`config.mk`:
```
export PLATFORM = asap7
export DESIGN_NAME = pipe_decoder_n
export DESIGN_NICKNAME = d
export VERILOG_FILES = /design/src/rtl/decoder_pkg.sv /design/src/rtl/predec_n.sv /design/src/rtl/pipe_decoder_n.sv
export SDC_FILE = /design/constraint.sdc
export NUM_CORES = 1
export LEC_CHECK = 0
export ABC_AREA = 1
export BUFFER_PORTS_ARGS = -buffer_cell BUFx4_ASAP7_75t_R
export CORE_UTILIZATION = 50
export CORNER = BC
export CTS_CLUSTER_SIZE = 20
export DETAILED_ROUTE_END_ITERATION = 16
export PLACE_DENSITY = 0.73
export SYNTH_ARGS = -nofsm -noshare
export SYNTH_HDL_FRONTEND = slang
export SYNTH_SLANG_ARGS = --single-unit
```
`constraint.sdc`:
```
# times in ps, capacitances in fF
create_clock -name clk -period 150 [get_ports clk]
set_input_delay 30 -clock clk [delete_from_list [all_inputs] [get_ports clk]]
set_output_delay 30 -clock clk [all_outputs]
set_load 5 [all_outputs]
```
`src/rtl/decoder_pkg.sv`:
```
// Shared types and helpers for the pipelined N-to-2^N one-hot decoder.
package decoder_pkg;

  // Largest predecode field is 7 bits (IN_W <= 8, HI_W >= 1), so 128 one-hot lines.
  localparam int unsigned PD_MAX_W  = 7;
  localparam int unsigned PD_MAX_N  = 1 << PD_MAX_W;
  localparam int unsigned SEL_MAX_N = 256;

  // Stage-1 predecode payload; fields are sized for the widest legal build
  // and zero-extended, so only the low 2**HI_W / 2**LO_W bits carry data.
  typedef struct packed {
    logic [PD_MAX_N-1:0] hi;
    logic [PD_MAX_N-1:0] lo;
    logic                en;
  } predec_t;

  // Width of the final select word for a given address width.
  function automatic int unsigned OUT_W(input int unsigned in_w);
    return 32'd1 << in_w;
  endfunction

  // Width of the lower predecode field.
  function automatic int unsigned LO_W(input int unsigned in_w, input int unsigned hi_w);
    return in_w - hi_w;
  endfunction

  // True when at most one bit of v is set.
  function automatic logic onehot0(input logic [SEL_MAX_N-1:0] v);
    return (v & (v - SEL_MAX_N'(1))) == '0;
  endfunction

endpackage

```
`src/rtl/predec_n.sv`:
```
// Combinational W-to-2^W one-hot decoder with enable (all zeros when disabled).
module predec_n #(
  parameter int unsigned W = 2
) (
  input  logic [W-1:0]      addr_i,
  input  logic              en_i,
  output logic [(1<<W)-1:0] onehot_c
);

  // Single set bit at the addressed position, gated by the enable.
  always_comb begin
    onehot_c         = '0;
    onehot_c[addr_i] = en_i;
  end

endmodule

```
`src/rtl/pipe_decoder_n.sv`:
```
// Two-stage pipelined N-to-2^N one-hot decoder with valid/ready flow control.
// Stage 1 predecodes the address into hi/lo one-hot fields, stage 2 ANDs them
// into the final select word. Optional one-hot self-check is enabled by
// defining PIPE_DECODER_ONEHOT_CHK_EN; otherwise err_flag is tied low.
module pipe_decoder_n
  import decoder_pkg::*;
#(
  parameter int unsigned IN_W = 5,
  parameter int unsigned HI_W = 2
) (
  input  logic                    clk,
  input  logic                    reset_n,
  input  logic                    in_valid,
  output logic                    in_ready,
  input  logic [IN_W-1:0]         in_addr,
  input  logic                    in_en,
  output logic                    out_valid,
  input  logic                    out_ready,
  output logic [(1<<IN_W)-1:0]    out_sel,
  output logic                    err_flag
);

  localparam int unsigned LW    = LO_W(IN_W, HI_W);
  localparam int unsigned SEL_W = OUT_W(IN_W);
  localparam int unsigned HI_N  = 1 << HI_W;
  localparam int unsigned LO_N  = 1 << LW;

  logic [HI_N-1:0]  hi_c;
  logic [LO_N-1:0]  lo_c;
  logic             s1_adv_c;
  logic             s2_adv_c;
  logic             v1_q;
  logic             v2_q;
  predec_t          s1_q;
  predec_t          s1_d;
  logic [SEL_W-1:0] sel_q;
  logic [SEL_W-1:0] sel_d;
  logic             unused_s1;

  // Upper field carries the enable so a disabled beat decodes to all zeros.
  predec_n #(.W(HI_W)) u_predec_hi (
    .addr_i   (in_addr[IN_W-1:LW]),
    .en_i     (in_en),
    .onehot_c (hi_c)
  );

  predec_n #(.W(LW)) u_predec_lo (
    .addr_i   (in_addr[LW-1:0]),
    .en_i     (1'b1),
    .onehot_c (lo_c)
  );

  // Flow control: a stage advances when it is empty or its successor advances.
  always_comb begin
    s2_adv_c = !v2_q || out_ready;
    s1_adv_c = !v1_q || s2_adv_c;
  end

  assign in_ready = s1_adv_c;

  // Stage-1 payload; empty beats load zeros.
  always_comb begin
    s1_d = '0;
    if (in_valid) begin
      s1_d.hi = PD_MAX_N'(hi_c);
      s1_d.lo = PD_MAX_N'(lo_c);
`ifdef PIPE_DECODER_ONEHOT_CHK_EN
      s1_d.en = in_en;
`endif
    end
  end

  // Stage-2 combine: out_sel[h*LO_N+l] = hi[h] & lo[l]; zero when stage 1 is empty.
  always_comb begin
    sel_d = '0;
    if (v1_q) begin
      for (int unsigned h = 0; h < HI_N; h++) begin
        for (int unsigned l = 0; l < LO_N; l++) begin
          sel_d[h*LO_N + l] = s1_q.hi[h] & s1_q.lo[l];
        end
      end
    end
  end

  // Stage-1 register.
  always_ff @(posedge clk or negedge reset_n) begin
    if (!reset_n) begin
      v1_q <= 1'b0;
      s1_q <= '0;
    end else if (s1_adv_c) begin
      v1_q <= in_valid;
      s1_q <= s1_d;
    end
  end

  // Stage-2 register.
  always_ff @(posedge clk or negedge reset_n) begin
    if (!reset_n) begin
      v2_q  <= 1'b0;
      sel_q <= '0;
    end else if (s2_adv_c) begin
      v2_q  <= v1_q;
      sel_q <= sel_d;
    end
  end

  assign out_valid = v2_q;
  assign out_sel   = sel_q;

  // Padding bits of the predecode struct (and en when the checker is absent) are not consumed.
  assign unused_s1 = ^{s1_q.hi, s1_q.lo, s1_q.en};

`ifdef PIPE_DECODER_ONEHOT_CHK_EN
  logic en2_q;
  logic chk_bad_c;
  logic err_q;

  // Enable travels alongside the stage-2 beat for the checker.
  always_ff @(posedge clk or negedge reset_n) begin
    if (!reset_n) begin
      en2_q <= 1'b0;
    end else if (s2_adv_c) begin
      en2_q <= v1_q & s1_q.en;
    end
  end

  // A valid beat must be exactly one-hot when enabled and all-zero when disabled.
  always_comb begin
    chk_bad_c = 1'b0;
    if (v2_q) begin
      if (en2_q) begin
        chk_bad_c = !onehot0(SEL_MAX_N'(sel_q)) || (sel_q == '0);
      end else begin
        chk_bad_c = (sel_q != '0);
      end
    end
  end

  // Sticky error flag, cleared only by reset.
  always_ff @(posedge clk or negedge reset_n) begin
    if (!reset_n) begin
      err_q <= 1'b0;
    end else begin
      err_q <= err_q | chk_bad_c;
    end
  end

  assign err_flag = err_q;
`else
  assign err_flag = 1'b0;
`endif

endmodule
```
# After elaboration in Yosys (flattened, before gate mapping)
# Index checks and enable logic that the tools add are counted.
# W data, S select, Z words.
[totals] register_bits=46 inputBits=10
[classes] n_lt_le_gt_ge=4 muxes=6 bitwise_logic=33 reduce_logical=6
[ops] op="$mux W132" count=1
[ops] op="$and A1 B1 Y1" count=32
[ops] op="$mux W32" count=1
[ops] op="$and A4 B4 Y4" count=1
[ops] op="$lt A3 B4 Y1 const B" count=1
[ops] op="$demux W1 S3" count=1
[ops] op="$ge A3 B1 Y1 const B" count=1
[ops] op="$lt A2 B3 Y1 const B" count=1
[ops] op="$demux W1 S2" count=1
[ops] op="$ge A2 B1 Y1 const B" count=1
[ops] op="$logic_and A1 B1 Y1" count=2
[ops] op="$logic_not A1 Y1" count=2
[ops] op="$logic_or A1 B1 Y1" count=2
[ops] op="$mux W1" count=2

# Depth between registers and ports, before layout
# Gate-level depths: netlist (run 1).
[logic_depth] depth_word=6 mapped_depth=4

# Cells and area by module
# A second synthesis (run 1) with hierarchy kept.
[hier_totals] cells_unflattened=261 hier_area_um2=37.223
[by_module_without_submodules] mod="pipe_decoder_n" n_inst=1 cells_per_inst=236 area_per_inst_um2=34.861
[by_module_without_submodules] mod="predec_n at u_predec_lo" n_inst=1 cells_per_inst=17 area_per_inst_um2=1.677
[by_module_without_submodules] mod="predec_n at u_predec_hi" n_inst=1 cells_per_inst=8 area_per_inst_um2=0.685

# Least setup slack after synthesis (run 1)
# Ideal clock, no wire load.
[synth_timing] kind="reg-to-output" start="reg v2_q (netlist: out_valid)" end="out in_ready" t_arrival_ps=134.7 required_ps=120.0 path_slack_ps=-14.7 path_stages_with_launch=5 path_buffers=1 cell_sequence="DFFASRHQNx1 > NOR2x2 > AND2x4 > BUFx6f > INVx1"
[synth_between] elab_chain_len=3
[synth_lines] item="from (decl)" line_no="pipe_decoder_n.sv:33" text="logic v2_q;"
[synth_lines] item="from (signal assigned)" line_no="pipe_decoder_n.sv:102" text="v2_q <= v1_q;"
[synth_lines] item="$logic_not A1 Y1" line_no="pipe_decoder_n.sv:55" text="s2_adv_c = !v2_q || out_ready;"
[synth_lines] item="$logic_or A1 B1 Y1" line_no="pipe_decoder_n.sv:55"
[synth_lines] item="$logic_or A1 B1 Y1" line_no="pipe_decoder_n.sv:56" text="s1_adv_c = !v1_q || s2_adv_c;"
[synth_lines] item="to (decl)" line_no="pipe_decoder_n.sv:14" text="output logic in_ready,"
# No other way between the ends.

# Worst setup path after layout (run 1)
# Same ends and word-level chain as after synthesis.

==> metrics, run 1 <==
Final Cycle Share 116%; Final Skew about 3.5 ps; DR WL M3 approximately 310 um; DRC violations left 0; largest net degree at the start of global routing 47; Post-DP HPWL between 400 and 500 um; worst skew pair latency between 40 and 50 ps; final setup TNS -40.8 ps; filler cell count 356; crit path capture type primary output; average size of a mapped cell approximately 0.14 um2; min Tclk post-route around 170 ps; RSZ-0062 raised after global routing yes; nature of the critical path startpoint flop; first-pass GRT wire length just under 1000 um; IO Count 45; num rows 30; Worst Path Required between 100 and 150 ps; gr usage total between 7 and 8%; CTS tree done; f_max 5750 MHz; Clock Tree Root BUFx2; CTS max path bufs 2; max-cap viol count 0; failing checks setup timing; P&R area growth vs syn 36.9%; vias per cell roughly 5.4; Starting Density 51.5%; share of layout cells above drive strength 1 a little under a third; measured slew at the worst slew-check pin 92.7 ps; Seq/Total Area, Yosys approximately half; H-tree Lvls 2; Antenna Cells 0; PwrDens roughly 15000 nW/um2; WL final around 600 um; Antenna Nets Post-Route 0; worst reg2reg path depth 5; NumNets Final between 300 and 400; Peak VDD IR 5.44 mV; Setup WS post-layout -23.8 ps; Routed WL per cell 1.42 um; critical setup path kind flop to primary output; post-synthesis cell type count 17; CTS sink count 46; Yosys warnings 1; final hold violation count 0; Mapped Cells approximately 240; Seq cells post-synth 46; Slew HR 71.0%; die area 106 um2; status complete, but fails checks; IO Port Bufs 43; 1st-pass router iterations 3; clock slew at reported path FFs just over 30 ps; die span in x 10.3 um; CP Max Fanout 2; core footprint around 66 um2; WL M2 ~230 um; CTS Buf Count 5; Placed Area 41.9 um2; Cell Area, Synth around 34 um2; Highest Signal Layer M5; die span in y about 10 um; GRT overflow 0; vias post-DR around 2300; fin area between 40 and 50 um2; Worst Hold Depth 2; Final Max Tran Viols 0; final setup vio count 4; Leak Pwr about 0.026 uW; M4 wire length about 40 um; critical path arrival approximately 140 ps; worst hold path class input port to flop; number of global-route vias before repair 2129; violation count after the first detailed-routing iteration 62; Final Wtd Congestion 0.534
## cell usage after synthesis
| cell | n | area, um2 |
|---|---|---|
| BUFx2 | 6 | 0.437 |
| INVx1 | 53 | 2.32 |
| INVx2 | 1 | 0.0583 |
| TIEHIx1 | 1 | 0.0437 |
| AND2x2 | 3 | 0.262 |
| DFFASRHQNx1 | 46 | 17.4 |
| BUFx6f | 1 | 0.146 |
| NAND3x1 | 11 | 1.76 |
| OAI21x1 | 44 | 5.13 |
| TIELOx1 | 1 | 0.0437 |
| AND2x4 | 1 | 0.146 |
| AO21x1 | 6 | 0.525 |
| NAND2x1 | 53 | 4.64 |
| NOR2x2 | 1 | 0.146 |
| BUFx4f | 1 | 0.117 |
| BUFx3 | 4 | 0.350 |
| NOR2x1 | 8 | 0.700 |
## path summary, 6_finish.rpt
path,start,end,slack [ps]
min in group asynchronous,reset_n,out_sel[4]$_DFFE_PN0P_,6
worst max-delay path,out_valid$_DFFE_PN0P_,in_ready,-24
max in group asynchronous,reset_n,out_sel[3]$_DFFE_PN0P_,114
worst min register to register,s1_q[2]$_DFFE_PN0P_,s1_q[2]$_DFFE_PN0P_,49
worst max register to register,out_valid$_DFFE_PN0P_,out_sel[19]$_DFFE_PN0P_,-2
worst min-delay path,in_valid,v1_q$_DFFE_PN0P_,4
## what timing repair did
| item | 4_1_cts | 5_1_grt |
|---|---|---|
| resized for setup | 14 | 43 |
| pin swaps | 1 | 1 |
| setup buffers | 15 | 21 |
| endpoints found under the hold margin | 2 | 0 |
| setup endpoints to repair | 15 | 65 |
| hold buffers | 1 | 0 |
## through the flow
| step | hold slack [ps] | std cells | util (%) | power [uW] | worst slack (ps) |
|---|---|---|---|---|---|
| finish | 4.43 | 425 | 70.5 | 702 | -23.8 |
| global route | 1.36 | 425 | 70.5 | 723 | -28.6 |
| CTS | 3.45 | 405 | 66.8 | 700 | -24.3 |
| detailed placement | 47.6 | 381 | 63.0 | 406 | 10.5 |
| global placement | 47.7 | 381 | 63.0 | 405 | 11.7 |
| floorplan | 13.1 | 286 | - | 379 | -1.83 |
## kinds of logic after synthesis
kind of cell	count (synthesis)	synth area share [%]
flops	46	50.9
buf+inv	66	10.0
other cells	2	0.255
simple gates	77	22.3
compound gates	50	16.5
## final cells by class
class	count	area, um2	share of cell area (%)
Clock inverter	1	0.0729	0.155
Clock buffer	7	0.831	1.77
Tie cell	47	2.06	4.38
Tap cell	60	1.75	3.73
Timing Repair Buffer	83	8.79	18.7
Sequential cell	46	17.4	37.2
Inverter	54	2.60	5.53
Multi-Input combinational cell	127	13.4	28.5
## state kept, by name, indices dropped and copies added (netlist names)
signal and flops:
out_sel 32, v1_q 1, s1_q 12, out_valid 1
## power breakdown
part	total [uW]	switching, uW	internal (uW)
clock	292	152	140
combinational	137	94.9	41.6
sequential	273	3.47	269
total	702	251	451
## placed cells by master (no fill, tap or decap)
master / synthesis / layout
BUFx2: 6 / 6
INVx4: 0 / 1
DFFASRHQNx1: 46 / 46
AO21x2: 0 / 4
BUFx6f: 1 / 8
INVx1: 53 / 44
BUFx4f: 1 / 28
BUFx12: 0 / 2
NOR2x1: 8 / 8
BUFx10: 0 / 1
BUFx3: 4 / 35
INVx3: 0 / 1
NAND2x1: 53 / 53
BUFx4: 0 / 10
INVx2: 1 / 8
TIEHIx1: 1 / 46
AND2x4: 1 / 1
AND2x2: 3 / 3
OAI21x1: 44 / 44
TIELOx1: 1 / 1
NOR2x2: 1 / 1
AO21x1: 6 / 2
INVx6: 0 / 1
NAND3x1: 11 / 11
## metal layers
layer | up-vias | track usage, %
M1 | 914 | -
M2 | 1241 | 16.1
M3 | 116 | 14.3
M4 | 28 | 2.02
M5 | 0 | 2.76
M6 | 0 | 0
M7 | - | 0
## worst max-delay path: stages (launching register included)
cell         delay (ps)
DFFASRHQNx1          53
NOR2x2               13
AND2x4               18
INVx6                 5
BUFx6f               12
Power figures use the tool's default switching activity.
==> run 2: changes to the inputs <==
CORE_MARGIN = 2   (was default)
CTS_BUF_LIST = BUFx4_ASAP7_75t_R BUFx8_ASAP7_75t_R BUFx16f_ASAP7_75t_R   (was default)
==> run 2 against run 1 <==
The flow still finishes with violations (setup timing). Sequential power about the same. Via count increased by 0.74%. Critical path depth unchanged. Critical path type unchanged. Combinational power increased by 8%. Final area decreased by 0.19%. Total power decreased by 2.1%. Largest power group is now registers.
==> metrics, run 2 (same netlist as run 1, synthesis figures left out) <==
IO Port Bufs 43; CP max stage cell DFFASRHQNx1; worst hold path class input port to async pin; fin area between 40 and 50 um2; GRT overflow 0; vias post-DR 2316; PwrDens 14700 nW/um2; worst skew pair latency between 40 and 50 ps; Antenna Nets Post-Route 0; CTS sink count 46; DRC violations left 0; Worst Path Required ~120 ps; Peak VDD IR 4.28 mV; Post-DP HPWL ~460 um; nature of the critical path startpoint flop; crit path capture type primary output; share of layout cells above drive strength 1 28.2%; post-layout util between 70% and 80%; first-pass GRT wire length ~1000 um; Clock Tree Root BUFx4; violation count after the first detailed-routing iteration 76; NumNets Final between 300 and 400; CP max stage delay 52 ps; RSZ-0062 raised after global routing yes; 1st-pass router iterations 3; Final Max Tran Viols 0; die span in x around 12 um; highest-count cells in the layout ignoring fill and taps INVx1, NAND2x1, DFFASRHQNx1, TIEHIx1, OAI21x1; CTS Buf Count 5; f_max between 5000 and 6000 MHz; final hold violation count 0; measured slew at the worst slew-check pin about 110 ps; critical setup path kind flop to primary output; gr usage total just over 5%; M4 wire length 53 um; vias per cell between 5 and 6; critical path arrival approximately 140 ps; Antenna Cells 0; worst path cell trace NOR2x2 -> AND2x4 -> INVx6 -> BUFx6f; max-cap viol count 0; largest net degree at the start of global routing 47; Final Skew 2.47 ps; Routed WL per cell around 1.5 um; Leak Pwr about 0.025 uW; number of global-route vias before repair 2106; final setup vio count 2; core footprint 66.5 um2; Placed Area about 42 um2; max reg flops 32; Slew HR between 60 and 70%; num rows 30; Final Cycle Share 115%; CP Max Fanout 2; P&R area growth vs syn 36.6%; die area 151 um2; clock slew at reported path FFs slightly below 20 ps; Final Wtd Congestion between 0.5 and 0.6; WL final 635 um; Setup WS post-layout -22.6 ps; status complete, but fails checks; die span in y between 10 and 15 um; Starting Density 51.5%; H-tree Lvls 2; CTS max path bufs 2; DR WL M3 approximately 330 um; min Tclk post-route ~170 ps; failing checks setup timing; CTS tree done; IO Count 45; WL M2 ~230 um
[run 2: final cells by class]
class / instances / area, um2
clock inverter: 2 / 0.146
sequential: 46 / 17.4
fill: 366 / 19.7
clock buffer: 6 / 0.685
tap: 60 / 1.75
timing repair buffer: 80 / 8.76
multi-input combinational: 127 / 13.5
inverter: 54 / 2.49
tie: 47 / 2.06
[run 2: final timing paths]
| check | start | to | slack [ps] | cells after the start |
|---|---|---|---|---|
| min in group clk | in_valid | v1_q$_DFFE_PN0P_ | 4 | 2 |
| max | out_valid$_DFFE_PN0P_ | in_ready | -23 | 4 |
| max reg2reg | out_valid$_DFFE_PN0P_ | out_sel[1]$_DFFE_PN0P_ | 4 | 6 |
| min | reset_n | out_sel[11]$_DFFE_PN0P_ | 3 | 2 |
| min reg2reg | s1_q[2]$_DFFE_PN0P_ | s1_q[2]$_DFFE_PN0P_ | 50 | 3 |
| max in group asynchronous | reset_n | out_sel[24]$_DFFE_PN0P_ | 109 | 2 |
[run 2: through the flow]
step	setup WS [ps]	total power (uW)	std cells	hold slack (ps)	setup TNS [ps]
6_report	-22.6	687	422	2.97	-40.6
3_3_place_gp	12.2	405	381	47.7	0
5_1_grt	-26.8	708	422	2.26	-49.2
2_1_floorplan	-1.83	379	286	13.1	-1.83
4_1_cts	-22.5	672	397	1.06	-39.1
3_5_place_dp	11.4	406	381	48.1	0
[run 2: what timing repair did]
action	CTS	global route
cloned	0	2
hold buffers	0	1
endpoints found under the hold margin	0	2
setup buffers	8	22
gates resized for setup	7	43
setup endpoints to repair	8	55
pin swaps	1	1
[run 2: critical path: cells and delay by family, from the launching register on]
family | cells | cell delay [ps]
buffers and inverters | 2 | 17
flip-flops | 1 | 52
AND/OR/NAND/NOR | 2 | 29
[run 2: layer usage]
metal,GRT usage [%],share of wire [%]
M3,10.8,52
M7,0,0
M6,0,0
M5,1.84,3.6
M2,10.7,36
M4,1.67,8.3
[run 2: where the power goes]
group	internal (uW)	total, uW	switching, uW	leakage, uW
Clock	117	266	150	0.000631
Sequential	270	273	3.61	0.00465
Combinational	49.6	148	98.0	0.0200
Total	436	687	251	0.0253
==> run 3: changes to the inputs <==
CAP_MARGIN = 10   (was default)
SETUP_SLACK_MARGIN = 30.0   (was default)
==> run 3 against run 2 <==
The run still ends with setup timing unresolved. Maximum frequency shrank 0.62%. Worst hold slack gained 1.9 ps. Flip-flop and latch count is the same. Register-to-register slack lost 15 ps. Clock-buffer cell count is the same. Largest power group unchanged. Wire length grew 15%. Largest cell class unchanged. Non-clock buffer count grew 22. Via count grew 4.9%. Die area is the same. Sequential share of layout area shrank 3.6 points. Final area grew 11%.
==> metrics, run 3 (same netlist as run 1, synthesis figures left out) <==
status complete, but fails checks; failing checks setup timing; Starting Density ~52%; highest-count cells in the layout ignoring fill and taps NAND2x1, BUFx3, DFFASRHQNx1, TIEHIx1, OAI21x1; hold endpoint v1_q$_DFFE_PN0P_; first-pass GRT wire length around 1100 um; CTS Buf Count 5; worst hold path class input port to flop; H-tree Lvls 2; gr usage total 5.79%; worst skew pair latency approximately 42 ps; die area about 150 um2; measured slew at the worst slew-check pin roughly 90 ps; die span in x around 12 um; crit path capture type primary output; WL final 729 um; Slew HR 71.7%; Placed Area about 42 um2; IO Count 45; Final Max Tran Viols 0; Routed WL per cell about 1.6 um; Critical path origin out_valid$_DFFE_PN0P_; core footprint between 60 and 70 um2; Leak Pwr ~0.032 uW; min Tclk post-route 174 ps; max-cap viol count 0; Setup WS post-layout -23.7 ps; critical setup path kind flop to primary output; CTS max path bufs 2; Peak VDD IR ~5.3 mV; worst path cell trace NOR2x2 -> AND2x4 -> INVx6 -> BUFx6f; # placed instances 380; most common cell after layout, fill and taps aside NAND2x1; Worst Hold Depth 2; Post-DP HPWL 457 um; GRT overflow 0; Final Wtd Congestion roughly 0.53; Worst Path Required between 100 and 150 ps; nature of the critical path startpoint flop; min-delay src in_valid; Antenna Nets Post-Route 0; die span in y 12.3 um; P&R area growth vs syn 51.1%; CP Max Fanout 2; worst r2r dst out_sel[0]$_DFFE_PN0P_; vias per cell about 5.5; Final Skew between 2 and 2.5 ps; RSZ-0062 raised after global routing yes; clock slew at reported path FFs around 19 ps; FF/Latch Area 17.4 um2; filler cell count 307; max reg flops 32; CP max stage cell DFFASRHQNx1; final setup vio count 34; Clock Tree Root BUFx4; Worst R2R Setup Slack -11 ps; final hold violation count 0; Antenna Cells 0; NumNets Final between 300 and 400; Reg-to-Reg Start out_valid$_DFFE_PN0P_; post-layout util 77.9%; CTS tree done; PwrDens between 10000 and 15000 nW/um2; violation count after the first detailed-routing iteration 40; largest net degree at the start of global routing 47; vias post-DR around 2400; CTS sink count between 40 and 50; IO Port Bufs 43; 1st-pass router iterations 2; Multi-input gate area 14.1 um2; CP max stage delay approximately 52 ps; DRC violations left 0; num rows 30; worst reg2reg path depth 6; critical path arrival 144 ps; fin area between 50 and 60 um2; Final Cycle Share 116%; Finished Layout Cells 443; share of layout cells above drive strength 1 a little under two fifths; number of global-route vias before repair 2293; f_max between 5000 and 6000 MHz
run 3: cell types whose count changed in the layout (fill, tap and decap cells not counted), sizes merged:
cell,before,now
BUF,86,108
INV,56,55
run 3: worst max-delay path: cells and delay by family (launching register included):
kind | cells | cell delay (ps)
simple gates | 2 | 31
buf+inv | 2 | 17
flops | 1 | 52
run 3: worst max-delay path by stage:
stage                     endpoint  slack [ps]  cells past startpoint
after global placement    in_ready          11                      4
final                     in_ready         -24                      4
after global routing      in_ready         -28                      4
after floorplan           in_ready        -0.8                      4
after CTS                 in_ready         -22                      4
after detailed placement  in_ready          10                      4
run 3: report_power, final:
part	leakage, uW	total, uW	internal [uW]	switching (uW)
sequential	0.00465	274	270	3.80
clock	0.000582	258	114	144
combinational	0.0267	184	74.2	109
total	0.0319	715	458	257
run 3: metrics by stage:
stage / hold slack [ps] / total power [uW] / worst slack (ps) / setup TNS (ps)
2_1_floorplan: 13.1 / 379 / -0.800 / -0.800
4_1_cts: 0.919 / 689 / -22.3 / -35.9
3_5_place_dp: 47.7 / 410 / 10.1 / 0
3_3_place_gp: 48.0 / 409 / 10.7 / 0
6_report: 4.87 / 715 / -23.7 / -285
5_1_grt: 3.14 / 736 / -27.6 / -346
run 3: area by class of cell:
type / count / share of cell area, %
timing repair buffer: 102 / 24.9
tie: 47 / 3.97
inverter: 54 / 5.38
tap: 60 / 3.38
clock buffer: 6 / 1.32
multi-input combinational: 127 / 27.2
sequential: 46 / 33.7
clock inverter: 1 / 0.141
run 3: routing by layer:
metal / vias to the layer above / GRT usage, % / wire (um)
M3: 129 / 12.3 / 393
M1: 948 / - / -
M7: - / 0 / 0
M2: 1325 / 12.3 / 259
M6: 0 / 0 / 0
M5: 0 / 1.79 / 21
M4: 27 / 1.72 / 55
run 3: timing repair:
action / CTS / global route
hold buffers: 0 / 1
pin swaps: 2 / 3
resized for setup: 90 / 26
endpoints found under the setup margin: 79 / 80
cloned: 2 / 4
hold endpoints to repair: 0 / 4
setup buffers: 33 / 16
